`src/rtl/aes_pkg.sv`:
```
// aes_pkg: shared GF(2^8) helpers, InvMixColumns constants and FSM encoding for the AES decrypt datapath.
package aes_pkg;
    localparam logic [7:0] GF_POLY = 8'h1b;
    localparam logic [7:0] GF_09 = 8'h09;
    localparam logic [7:0] GF_0B = 8'h0b;
    localparam logic [7:0] GF_0D = 8'h0d;
    localparam logic [7:0] GF_0E = 8'h0e;

    typedef enum logic [1:0] {
        IDLE = 2'd0,
        BUSY = 2'd1,
        DONE = 2'd2
    } state_t;

    function automatic logic [7:0] xt(input logic [7:0] x);
        return {x[6:0], 1'b0} ^ (x[7] ? GF_POLY : 8'h00);
    endfunction

    // Constant multiply as a sum of repeated xtime terms selected by the bits of c.
    function automatic logic [7:0] gf_mul(input logic [7:0] x, input logic [7:0] c);
        logic [7:0] p;
        logic [7:0] r;
        p = x;
        r = 8'h00;
        for (int i = 0; i < 8; i++) begin
            r = r ^ (c[i] ? p : 8'h00);
            p = xt(p);
        end
        return r;
    endfunction
endpackage

```
`src/rtl/inv_mix_single_col.sv`:
```
// inv_mix_single_col: combinational InvMixColumns of one 32-bit column, row 0 in the top byte.
module inv_mix_single_col
    import aes_pkg::*;
(
    input  logic [31:0] col,
    output logic [31:0] res
);
    logic [7:0] a0, a1, a2, a3;

    assign {a0, a1, a2, a3} = col;

    assign res = {
        gf_mul(a0, GF_0E) ^ gf_mul(a1, GF_0B) ^ gf_mul(a2, GF_0D) ^ gf_mul(a3, GF_09),
        gf_mul(a0, GF_09) ^ gf_mul(a1, GF_0E) ^ gf_mul(a2, GF_0B) ^ gf_mul(a3, GF_0D),
        gf_mul(a0, GF_0D) ^ gf_mul(a1, GF_09) ^ gf_mul(a2, GF_0E) ^ gf_mul(a3, GF_0B),
        gf_mul(a0, GF_0B) ^ gf_mul(a1, GF_0D) ^ gf_mul(a2, GF_09) ^ gf_mul(a3, GF_0E)
    };
endmodule

```
`src/rtl/inv_mix_col_iter.sv`:
```
// inv_mix_col_iter: iterative InvMixColumns over a 128-bit state, COLS_PER_CYCLE columns per clock,
// with valid/ready handshakes on both sides.
module inv_mix_col_iter
    import aes_pkg::*;
#(
    parameter int COLS_PER_CYCLE = 1
) (
    input  logic         clk,
    input  logic         rst,
    input  logic [127:0] Data,
    input  logic         in_valid,
    output logic         in_ready,
    output logic [127:0] Data_OUT,
    output logic         out_valid,
    input  logic         out_ready
);
    localparam logic [1:0] STEP = 2'(COLS_PER_CYCLE);
    localparam logic [1:0] LAST = 2'(4 - COLS_PER_CYCLE);

    if (COLS_PER_CYCLE != 1 && COLS_PER_CYCLE != 2 && COLS_PER_CYCLE != 4) begin : g_bad_cols
        $error("COLS_PER_CYCLE must be 1, 2 or 4");
    end

    state_t            state, state_nxt;
    logic [1:0]        col_cnt;
    logic [3:0][31:0]  in_reg;
    logic [3:0][31:0]  out_cols;
    logic              capture;
    logic [1:0]        col_idx [COLS_PER_CYCLE];
    logic [31:0]       col_res [COLS_PER_CYCLE];

    // Column c lives in packed slot 3-c, i.e. slot ~c for a 2-bit index.
    for (genvar g = 0; g < COLS_PER_CYCLE; g++) begin : g_col
        assign col_idx[g] = col_cnt + 2'(g);
        inv_mix_single_col u_col (
            .col(in_reg[~col_idx[g]]),
            .res(col_res[g])
        );
    end

    always_ff @(posedge clk) begin
        if (rst) state <= IDLE;
        else     state <= state_nxt;
    end

    always_comb begin
        state_nxt = state;
        in_ready  = 1'b0;
        case (state)
            IDLE: begin
                in_ready  = 1'b1;
                state_nxt = in_valid ? BUSY : IDLE;
            end
            BUSY: state_nxt = (col_cnt == LAST) ? DONE : BUSY;
            DONE: begin
                in_ready  = out_ready;
                state_nxt = out_ready ? (in_valid ? BUSY : IDLE) : DONE;
            end
            default: state_nxt = IDLE;
        endcase
    end

    assign capture   = in_ready & in_valid;
    assign out_valid = (state == DONE);
    assign Data_OUT  = out_cols;

    always_ff @(posedge clk) begin
        if (rst) begin
            in_reg   <= '0;
            out_cols <= '0;
            col_cnt  <= '0;
        end else if (capture) begin
            in_reg  <= Data;
            col_cnt <= '0;
        end else if (state == BUSY) begin
            for (int g = 0; g < COLS_PER_CYCLE; g++) out_cols[~col_idx[g]] <= col_res[g];
            col_cnt <= col_cnt + STEP;
        end
    end
endmodule

```
`config.mk`:
```
export PLATFORM = ihp-sg13g2
export DESIGN_NAME = inv_mix_col_iter
export DESIGN_NICKNAME = d
export VERILOG_FILES = /design/src/rtl/aes_pkg.sv /design/src/rtl/inv_mix_single_col.sv /design/src/rtl/inv_mix_col_iter.sv
export SDC_FILE = /design/constraint.sdc
export NUM_CORES = 1
export LEC_CHECK = 0
export BUFFER_PORTS_ARGS = -buffer_cell sg13g2_buf_2
export CORE_UTILIZATION = 35
export CTS_BUF_LIST = sg13g2_buf_16
export CTS_CLUSTER_DIAMETER = 100
export DETAILED_ROUTE_END_ITERATION = 10
export HOLD_SLACK_MARGIN = 0.1
export SLEW_MARGIN = 25
export SYNTH_ARGS = -nofsm -noshare
export SYNTH_HDL_FRONTEND = slang
export SYNTH_SLANG_ARGS = --single-unit
export TNS_END_PERCENT = 50
```
`constraint.sdc`:
```
create_clock -name clk -period 4.4 [get_ports clk]
set_clock_uncertainty 0.15 [all_clocks]
set_input_delay 0.22 -clock clk [delete_from_list [all_inputs] [get_ports clk]]
set_output_delay 0.22 -clock clk [all_outputs]
set_load 0.02 [all_outputs]
```
# Word level (Yosys, flattened, before mapping)
# Cells that the tools add are included.
# classes
n_bitwise	55
magnitude_cmp	2
eq_ne	3
n_addsub	1
div	0
n_reduce_logical	4
n_mux	22
n_shift	0
multipliers	0
# op_table
operator	count
8-bit bitwise XOR	51
128-bit bitwise mux	1
32-bit binary-select mux with 2-bit select	1
32-bit demux with 2-bit select	1
32-bit 2-to-1 mux	2
5-bit 2-to-1 mux	12
8-bit by 5-bit bitwise XOR with 8-bit output	1
2-bit one-hot mux with 3 select lines	1
2-bit equality test (second input constant)	2
2-bit 2-to-1 mux	2
2-bit by 3-bit less-than comparator with 1-bit output (second input constant)	1
2-bit by 1-bit adder with 2-bit output (second input constant)	1
2-bit by 1-bit equality test with 1-bit output (second input constant)	1
2-bit by 1-bit >= comparator with 1-bit output (second input constant)	1
2-bit zero test	1
2-bit NOT	1
1-bit one-hot mux with 2 select lines	1
2-bit AND reduction	1
2-bit OR reduction	1
1-bit AND	1
1-bit logical AND	1
1-bit 2-to-1 mux	1
1-bit NOT	1
# totals
out_inout_bits	130
mem_bits_rw	0
n_memories	0
elab_cells	97
reg_bits	260
mem_bits_ro	0
latch_bits	0
inputBits	132

# Longest topological paths before layout
# Gate-level depths: netlist (run 1).
# logic_depth
word_depth	14
mapped_depth	12
depth_no_buf	8

# Cells and area by module
# From an unflattened synthesis (run 1), not the netlist that was laid out.
# hier_totals
cells_unflattened	1312
hier_area_um2	27455.5
# by_module_without_submodules
module	seq_area_each_um2	cells_each	area_per_inst_um2	instances
inv_mix_col_iter	12737.1	1074	24037.2	1
inv_mix_single_col	0.0	238	3418.3	1

# Worst setup path before layout (run 1)
# No wires, ideal clock.
# synth_timing
path_kind	flip-flop to flip-flop
start	register col_cnt[1]
end	register out_cols, in the netlist Data_OUT[29]
path_stages_with_launch	11
period_less_slack_ps	1964
n_path_buf	2
setup_slack_ps	2436
t_arrival_ps	1689
required_time_ps	4125
path_cell_list	dfrbpq_1 buf_16 buf_16 mux4_1 xor2_1 xor2_1 xnor2_1 xnor2_1 xnor2_1 nand2_1 a21oi_2
# synth_via
elab_chain_len	12
# synth_rtl
element	line	source
start, declared	inv_mix_col_iter.sv:25	logic [1:0] col_cnt;
start signal, assigned	inv_mix_col_iter.sv:77	col_cnt <= col_cnt + STEP;
2-bit NOT *	inv_mix_col_iter.sv:36, inv_mix_col_iter.sv:76	
32-bit binary-select mux with 2-bit select	inv_mix_col_iter.sv:36	.col(in_reg[~col_idx[g]]),
32-bit 2-to-1 mux (implied by the code)	inv_mix_col_iter.sv:36	
5-bit 2-to-1 mux / 8-bit bitwise XOR (equally long branches)	aes_pkg.sv:16	return {x[6:0], 1'b0} ^ (x[7] ? GF_POLY : 8'h00);
8-bit bitwise XOR / 5-bit 2-to-1 mux (equally long branches)	aes_pkg.sv:16	
8-bit bitwise XOR	aes_pkg.sv:16	
8-bit bitwise XOR, on equally long branches	aes_pkg.sv:26, aes_pkg.sv:16	
8-bit bitwise XOR	aes_pkg.sv:26	r = r ^ (c[i] ? p : 8'h00);
8-bit bitwise XOR (3 in series)	inv_mix_single_col.sv:13	gf_mul(a0, GF_0E) ^ gf_mul(a1, GF_0B) ^ gf_mul(a2, GF_0D) ^ gf_mul(a3, GF_09),
128-bit bitwise mux *	inv_mix_col_iter.sv:76	for (int g = 0; g < COLS_PER_CYCLE; g++) out_cols[~col_idx[g]] <= col_res[g];
end signal, assigned	inv_mix_col_iter.sv:70	out_cols <= '0;
end, declared	inv_mix_col_iter.sv:27	logic [3:0][31:0] out_cols;
# Mark *: on every way between the ends. The rest lies on a longest branch, timed or not. The select of a mux whose other input is x is not followed.
# A chain may end at the register's enable or synchronous reset.

# Worst setup path in the final report (run 1)
# layout_timing
start	register col_cnt[0]
end	register out_cols, in the netlist Data_OUT[108]
# layout_via
elab_chain_len	12
# layout_rtl
element	line	source
2-bit NOT *	inv_mix_col_iter.sv:36, inv_mix_col_iter.sv:76	
32-bit binary-select mux with 2-bit select	inv_mix_col_iter.sv:36	
32-bit 2-to-1 mux (implied by the code)	inv_mix_col_iter.sv:36	
5-bit 2-to-1 mux / 8-bit bitwise XOR (equally long branches)	aes_pkg.sv:16	
8-bit bitwise XOR / 5-bit 2-to-1 mux (equally long branches) (2 in series)	aes_pkg.sv:16	
8-bit bitwise XOR, on equally long branches	aes_pkg.sv:26, aes_pkg.sv:16	
8-bit bitwise XOR	aes_pkg.sv:26	
8-bit bitwise XOR (3 in series)	inv_mix_single_col.sv:15	gf_mul(a0, GF_0D) ^ gf_mul(a1, GF_09) ^ gf_mul(a2, GF_0E) ^ gf_mul(a3, GF_0B),
128-bit bitwise mux *	inv_mix_col_iter.sv:76	
# Marks and branches as above.

==> results.toml, run 1 <==
[routing]
wire_per_inst_um = 30.0
firstDrtPassIters = 5
ant_nets = 0
vias = 11800
drtIter0Drc = 562
drc = 0
wirelength_mm = 63.9
viasPerCell = 5.52

[layout]
nets = 2260
layout_commonest_cell = "nand2_1"
diodes = 0
syn2layout_area_growth_pct = 34.4
fillers = 3879
drive_above_1_share_pct = 15.0
layout_common_cells = "nand2_1, buf_2, dfrbpq_1, tiehi, a21oi_1"

[floorplan]
die-height_um = 300
ios = 262
dieWidth_um = 300
start_util_pct = 35.7
rows = 69
num_tap_cells = 0
core_area_sq_mm = 0.0690
dieArea_sq_mm = 0.0901

[yosys]
synth_warnings = 1
synth-seq-cells = 260
synth_top_area_share_pct = 51.8
synth.avg_cell_area_sq_um = 17.3
netlist_instances = 1424
synth_top_cell_by_area = "dfrbpq_1"
synth_area_sq_mm = 0.0246
yosysSeqAreaShare_pct = 51.8
ys_top_cells_by_area = "dfrbpq_1, nand2_1, xnor2_1, a21oi_1, mux4_1"
synth.distinct_cells = 22

[clocking]
post_cts_resized = 0
clk_latency_ps = 260
cts_setup_buffers = 0
clkTransAtPathRegs_ps = 20
cts_tree = "built"
cts_root_buffer = "buf_16"
cts_sinks = 260
cts_hold_buf = 131
htreeDepth = 3
numCtsBuffers = 42
cts_buffer_depth = 3

[timing]
slew_viol_final = 0
drv_fanout = 0
setup_ws_ps = 1490
rsz0062_at_grt = "false"
max_freq_mhz = 344
setup_viol = 0
worstMarginPinSlew_ps = 544
slew_headroom_pct = 78.3
fin_crit_ps = 2910
finalHoldViolCount = 0
tns_ps = 0
fin_crit_sh_pct = 66.0

[setup_path]
worst-endpoint-arrival_ps = 2880
start_kind = "flop"
required_ps = 4380
worstSetupEndpointType = "flop"
crit_type = "reg2reg"
crit_fanout = 8

[min_path]
hold_class = "reg2reg"

[place]
dpl.hpwl_mm = 49.2
pre_cts_slack_ps = 1490
place_congestion = 0.558
port_buffers = 261

[run_status]
outcome = "finished, final reports clean"

[grt]
track_usage_pct = 9.10
grt_pass1_vias = 12400
grt_overflow = 0
grt_antenna_before_repair = 0
grt_max_degree = 9
grt_pass1_wl_mm = 93.5

[power]
ir_drop_mv = 7.48
power.density_mw_per_mm2 = 224
leakagePower_nw = 2470

[job]
drv_cap = 0
[per-layer routing]
layer	routed length, um	vias to the layer above	track usage, %	part of all wire (%)
Metal2	31900	5493	21.3	50
Metal3	30000	270	15.2	47
Metal1	-	6018	-	-
Metal5	20	-	0	0.031
Metal4	2090	6	0.383	3.3
[worst max-delay path, cell delays in order, from the launching register on]
cell      delay, ps
dfrbpq_1        320
buf_1           300
buf_1           300
mux4_1          310
xor2_1          380
xnor2_1         240
xnor2_1         180
xnor2_1         140
xor2_1          240
nand2_1         110
a21oi_1         100
[report_power, final]
part / internal [mW] / switching [mW]
Sequential: 3.42 / 0.0714
Combinational: 0.563 / 0.958
Clock: 1.62 / 0.767
Total: 5.60 / 1.80
[per-stage QoR]
step	cell area, sq um	total power [mW]	hold slack [ps]	instances	utilization (%)
3_3_place_gp	28700	4.94	135	1953	41.6
3_5_place_dp	28700	4.96	141	1953	41.6
4_1_cts	33100	7.41	147	2134	47.9
6_report	33100	7.40	146	2134	47.9
2_1_floorplan	26500	4.43	127	1683	-
5_1_grt	33100	7.65	157	2134	47.9
[cell families after synthesis]
logic type,synth area share [%]
and+or+nand+nor,15.8
other,0.0295
xor gates and xnor gates,13.3
DFF,51.8
AOI/OAI and AO/OA,9.84
muxes,4.96
buffers and inverters,4.31
[final timing paths]
kind	startpoint	endpoint	cells after the start	slack, ps
max	col_cnt[0]	Data_OUT[108]	10	1490
min	in_reg[125]	in_reg[125]	2	150
max reg2reg	col_cnt[0]	Data_OUT[108]	10	1490
min reg2reg	in_reg[125]	in_reg[125]	2	150
[synthesized netlist by cell type]
| cell | count |
|---|---|
| nand2_1 | 518 |
| dfrbpq_1 | 260 |
| a21oi_1 | 246 |
| xnor2_1 | 193 |
| buf_1 | 93 |
| mux4_1 | 32 |
| xor2_1 | 32 |
| buf_2 | 14 |
| a21oi_2 | 10 |
| nor2b_1 | 5 |
| buf_16 | 4 |
| a221oi_1 | 3 |
| and2_1 | 2 |
| buf_4 | 2 |
| buf_8 | 2 |
| nand2b_1 | 2 |
| and3_1 | 1 |
| nand3_1 | 1 |
| nor2_1 | 1 |
| nor3_1 | 1 |
| or2_1 | 1 |
| tiehi | 1 |
[final cells by class]
class	instances	area [sq um]	share of cell area, %
multi-input combinational	1048	10800	32.7
timing repair buffer	516	5410	16.4
tie	260	1890	5.71
clock inverter	1	10.9	0.0329
clock buffer	49	2220	6.72
sequential	260	12700	38.5
Note: power is estimated with default switching activity, not from simulation.
==> run 2: changes to the inputs <==
--- a/config.mk
+++ b/config.mk
@@ -5,6 +5,7 @@
 export SDC_FILE = /design/constraint.sdc
 export NUM_CORES = 1
 export LEC_CHECK = 0
+export ABC_AREA = 1
 export BUFFER_PORTS_ARGS = -buffer_cell sg13g2_buf_2
 export CORE_UTILIZATION = 35
 export CTS_BUF_LIST = sg13g2_buf_16
==> constraint.sdc (replaced) <==
create_clock -name clk -period 2.4 [get_ports clk]
set_clock_uncertainty 0.15 [all_clocks]
set_input_delay 0.12 -clock clk [delete_from_list [all_inputs] [get_ports clk]]
set_output_delay 0.12 -clock clk [all_outputs]
set_load 0.02 [all_outputs]
==> run 2 against run 1 <==
  * Non-clock buffer count up 141
  * Power up 100%
  * Final cell count is 22% higher
  * Sequential share of layout area down 3.3 points
  * Worst hold slack got worse by 12 ps
  * Critical path type unchanged
  * Largest power group unchanged
==> results.toml, run 2 <==
[run_status]
outcome = "finished, final reports clean"

[clocking]
clk_latency_ps = 270
cts_sinks = 260
clkTransAtPathRegs_ps = 20
cts_root_buffer = "buf_16"
cts_tree = "built"
htreeDepth = 3
numCtsBuffers = 43
cts_buffer_depth = 3

[grt]
gr-usage-metal2_pct = 22.4
grt_util_metal4_pct = 0.282
grt_pass1_vias = 14500
grt-busiest-layer = "Metal2"
track_usage_pct = 9.61
grt_antenna_before_repair = 0
grt_pass1_wl_mm = 105
grt_max_degree = 9
grt_util_metal3_pct = 16.3
grt_overflow = 0

[place]
place_congestion = 0.560
port_buffers = 261
placed_cells = 2387
dpl_cell_area_sq_mm = 0.0314
dpl.hpwl_mm = 56.8
pre_cts_slack_ps = -201

[setup_path]
worstSetupEndpointType = "flop"
required_ps = 2390
crit_fanout = 8
crit_type = "reg2reg"
worstSetupStartpoint = "col_cnt[1]"
start_kind = "flop"
r2r-start = "col_cnt[1]"
worst-endpoint-arrival_ps = 2310

[floorplan]
core_area_sq_mm = 0.0732
rows = 71
num_tap_cells = 0
dieArea_sq_mm = 0.0950
start_util_pct = 35.7
dieWidth_um = 308
die-height_um = 308
ios = 262

[min_path]
hold_class = "reg2reg"
holdCritStartpoint = "in_reg[39]"

[routing]
ant_nets = 0
vias = 14200
firstDrtPassIters = 5
wire_per_inst_um = 27.6
wl_metal4_mm = 2.95
wl_metal2_mm = 34.8
wirelength_mm = 71.6
drtIter0Drc = 878
viasPerCell = 5.45
drc = 0
dr_wl_metal3_mm = 33.8

[yosys]
synth_top_cell_by_area = "dfrbpq_1"
synth.distinct_cells = 25
synth_warnings = 1
yosysSeqAreaShare_pct = 48.7
synth-seq-cells = 260
ys_top_cells_by_area = "dfrbpq_1, xnor2_1, o21ai_1, a21oi_1, nand2_1"
synth.most_common_cell = "o21ai_1"
synthTopCellsByCount = "o21ai_1, dfrbpq_1, a21oi_1"
synth_top_area_share_pct = 48.7
synth_ff_type = "dfrbpq_1"
synth.avg_cell_area_sq_um = 15.1
synth_area_sq_mm = 0.0261
netlist_instances = 1732

[power]
power.density_mw_per_mm2 = 412
ir_drop_mv = 30.7
leakagePower_nw = 2560

[layout]
layout_commonest_cell = "buf_2"
fillers = 4186
finalInstanceArea_sq_mm = 0.0362
layout_common_cells = "buf_2, o21ai_1, tiehi"
post-route-util_pct = 49.4
instances_no_fill = 2596
diodes = 0
drive_above_1_share_pct = 16.3
nets = 2719
syn2layout_area_growth_pct = 38.4

[job]
drv_cap = 0

[timing]
setup_viol = 0
slew_viol_final = 0
rsz0062_at_grt = "true"
slew_headroom_pct = 83.5
fin_crit_sh_pct = 96.3
setup_ws_ps = 88.1
fin_crit_ps = 2310
finalHoldViolCount = 0
drv_fanout = 0
max_freq_mhz = 433
worstMarginPinSlew_ps = 415
run 2: where the power goes:
part / switching, mW / internal (mW) / total (mW)
logic: 2.45 / 1.71 / 4.15
clock network: 1.41 / 2.98 / 4.39
registers: 0.117 / 6.24 / 6.35
total: 3.97 / 10.9 / 14.9
run 2: repair_timing:
item	CTS	global route
setup endpoints to repair	97	124
endpoints found under the hold margin	131	0
setup buffers	6	19
gates resized for setup	4	30
hold buffers	130	0
pin swaps	5	18
run 2: cells by family (layout without fill, tap and decap cells):
family                 Yosys count  count (layout)  synth area share [%]
AO/OA/AOI/OAI                  525             525                  18.3
XOR/XNOR                       221             221                  12.3
buffers and inverters          289             894                  7.71
flip-flops                     260             260                  48.7
other                            1             260                0.0278
AND/OR/NAND/NOR                436             436                  12.9
run 2: worst paths after layout:
kind / endpoint / slack, ps / depth (start not counted)
setup / recovery: Data_OUT[22] / 90 / 16
hold / removal: in_reg[39] / 130 / 2
setup reg to reg: Data_OUT[22] / 90 / 16
hold reg to reg: in_reg[39] / 130 / 2
run 2: metrics by stage:
stage / hold slack [ps] / TNS (ps) / power (mW)
finish: 134 / 0 / 14.9
global route: 149 / -408 / 15.5
CTS: 139 / 0 / 14.8
detailed placement: 131 / -4840 / 10.2
global placement: 127 / -1770 / 10.2
floorplan: 28.7 / 0 / 8.59
run 2: cell type report:
class                           instances  area, sq um  share of cell area [%]
Clock inverter                          5         41.7                   0.115
Timing Repair Buffer                  657         6790                    18.8
Clock buffer                           49         2220                    6.15
Multi-Input combinational cell       1182        11400                    31.7
Tie cell                              260         1890                    5.22
Inverter                              183         1030                    2.85
Sequential cell                       260        12700                    35.2
run 2: worst max-delay path, stage by stage, from the launching register on:
cell and delay (ps):
dfrbpq_2 260, buf_4 150, nor2_2 50, buf_4 100
buf_1 80, nand2_1 30, o21ai_1 90, nor2_2 220
xnor2_1 150, buf_2 140, buf_1 90, buf_1 100
xnor2_1 110, xnor2_1 120, xnor2_1 120, buf_2 140
a21oi_1 70
run 2: per-layer routing:
metal   part of all wire (%)  vias to the layer above
Metal1                     -                     7292
Metal2                    49                     6453
Metal3                    47                      411
Metal4                   4.1                        4
Metal5                 0.052                        -
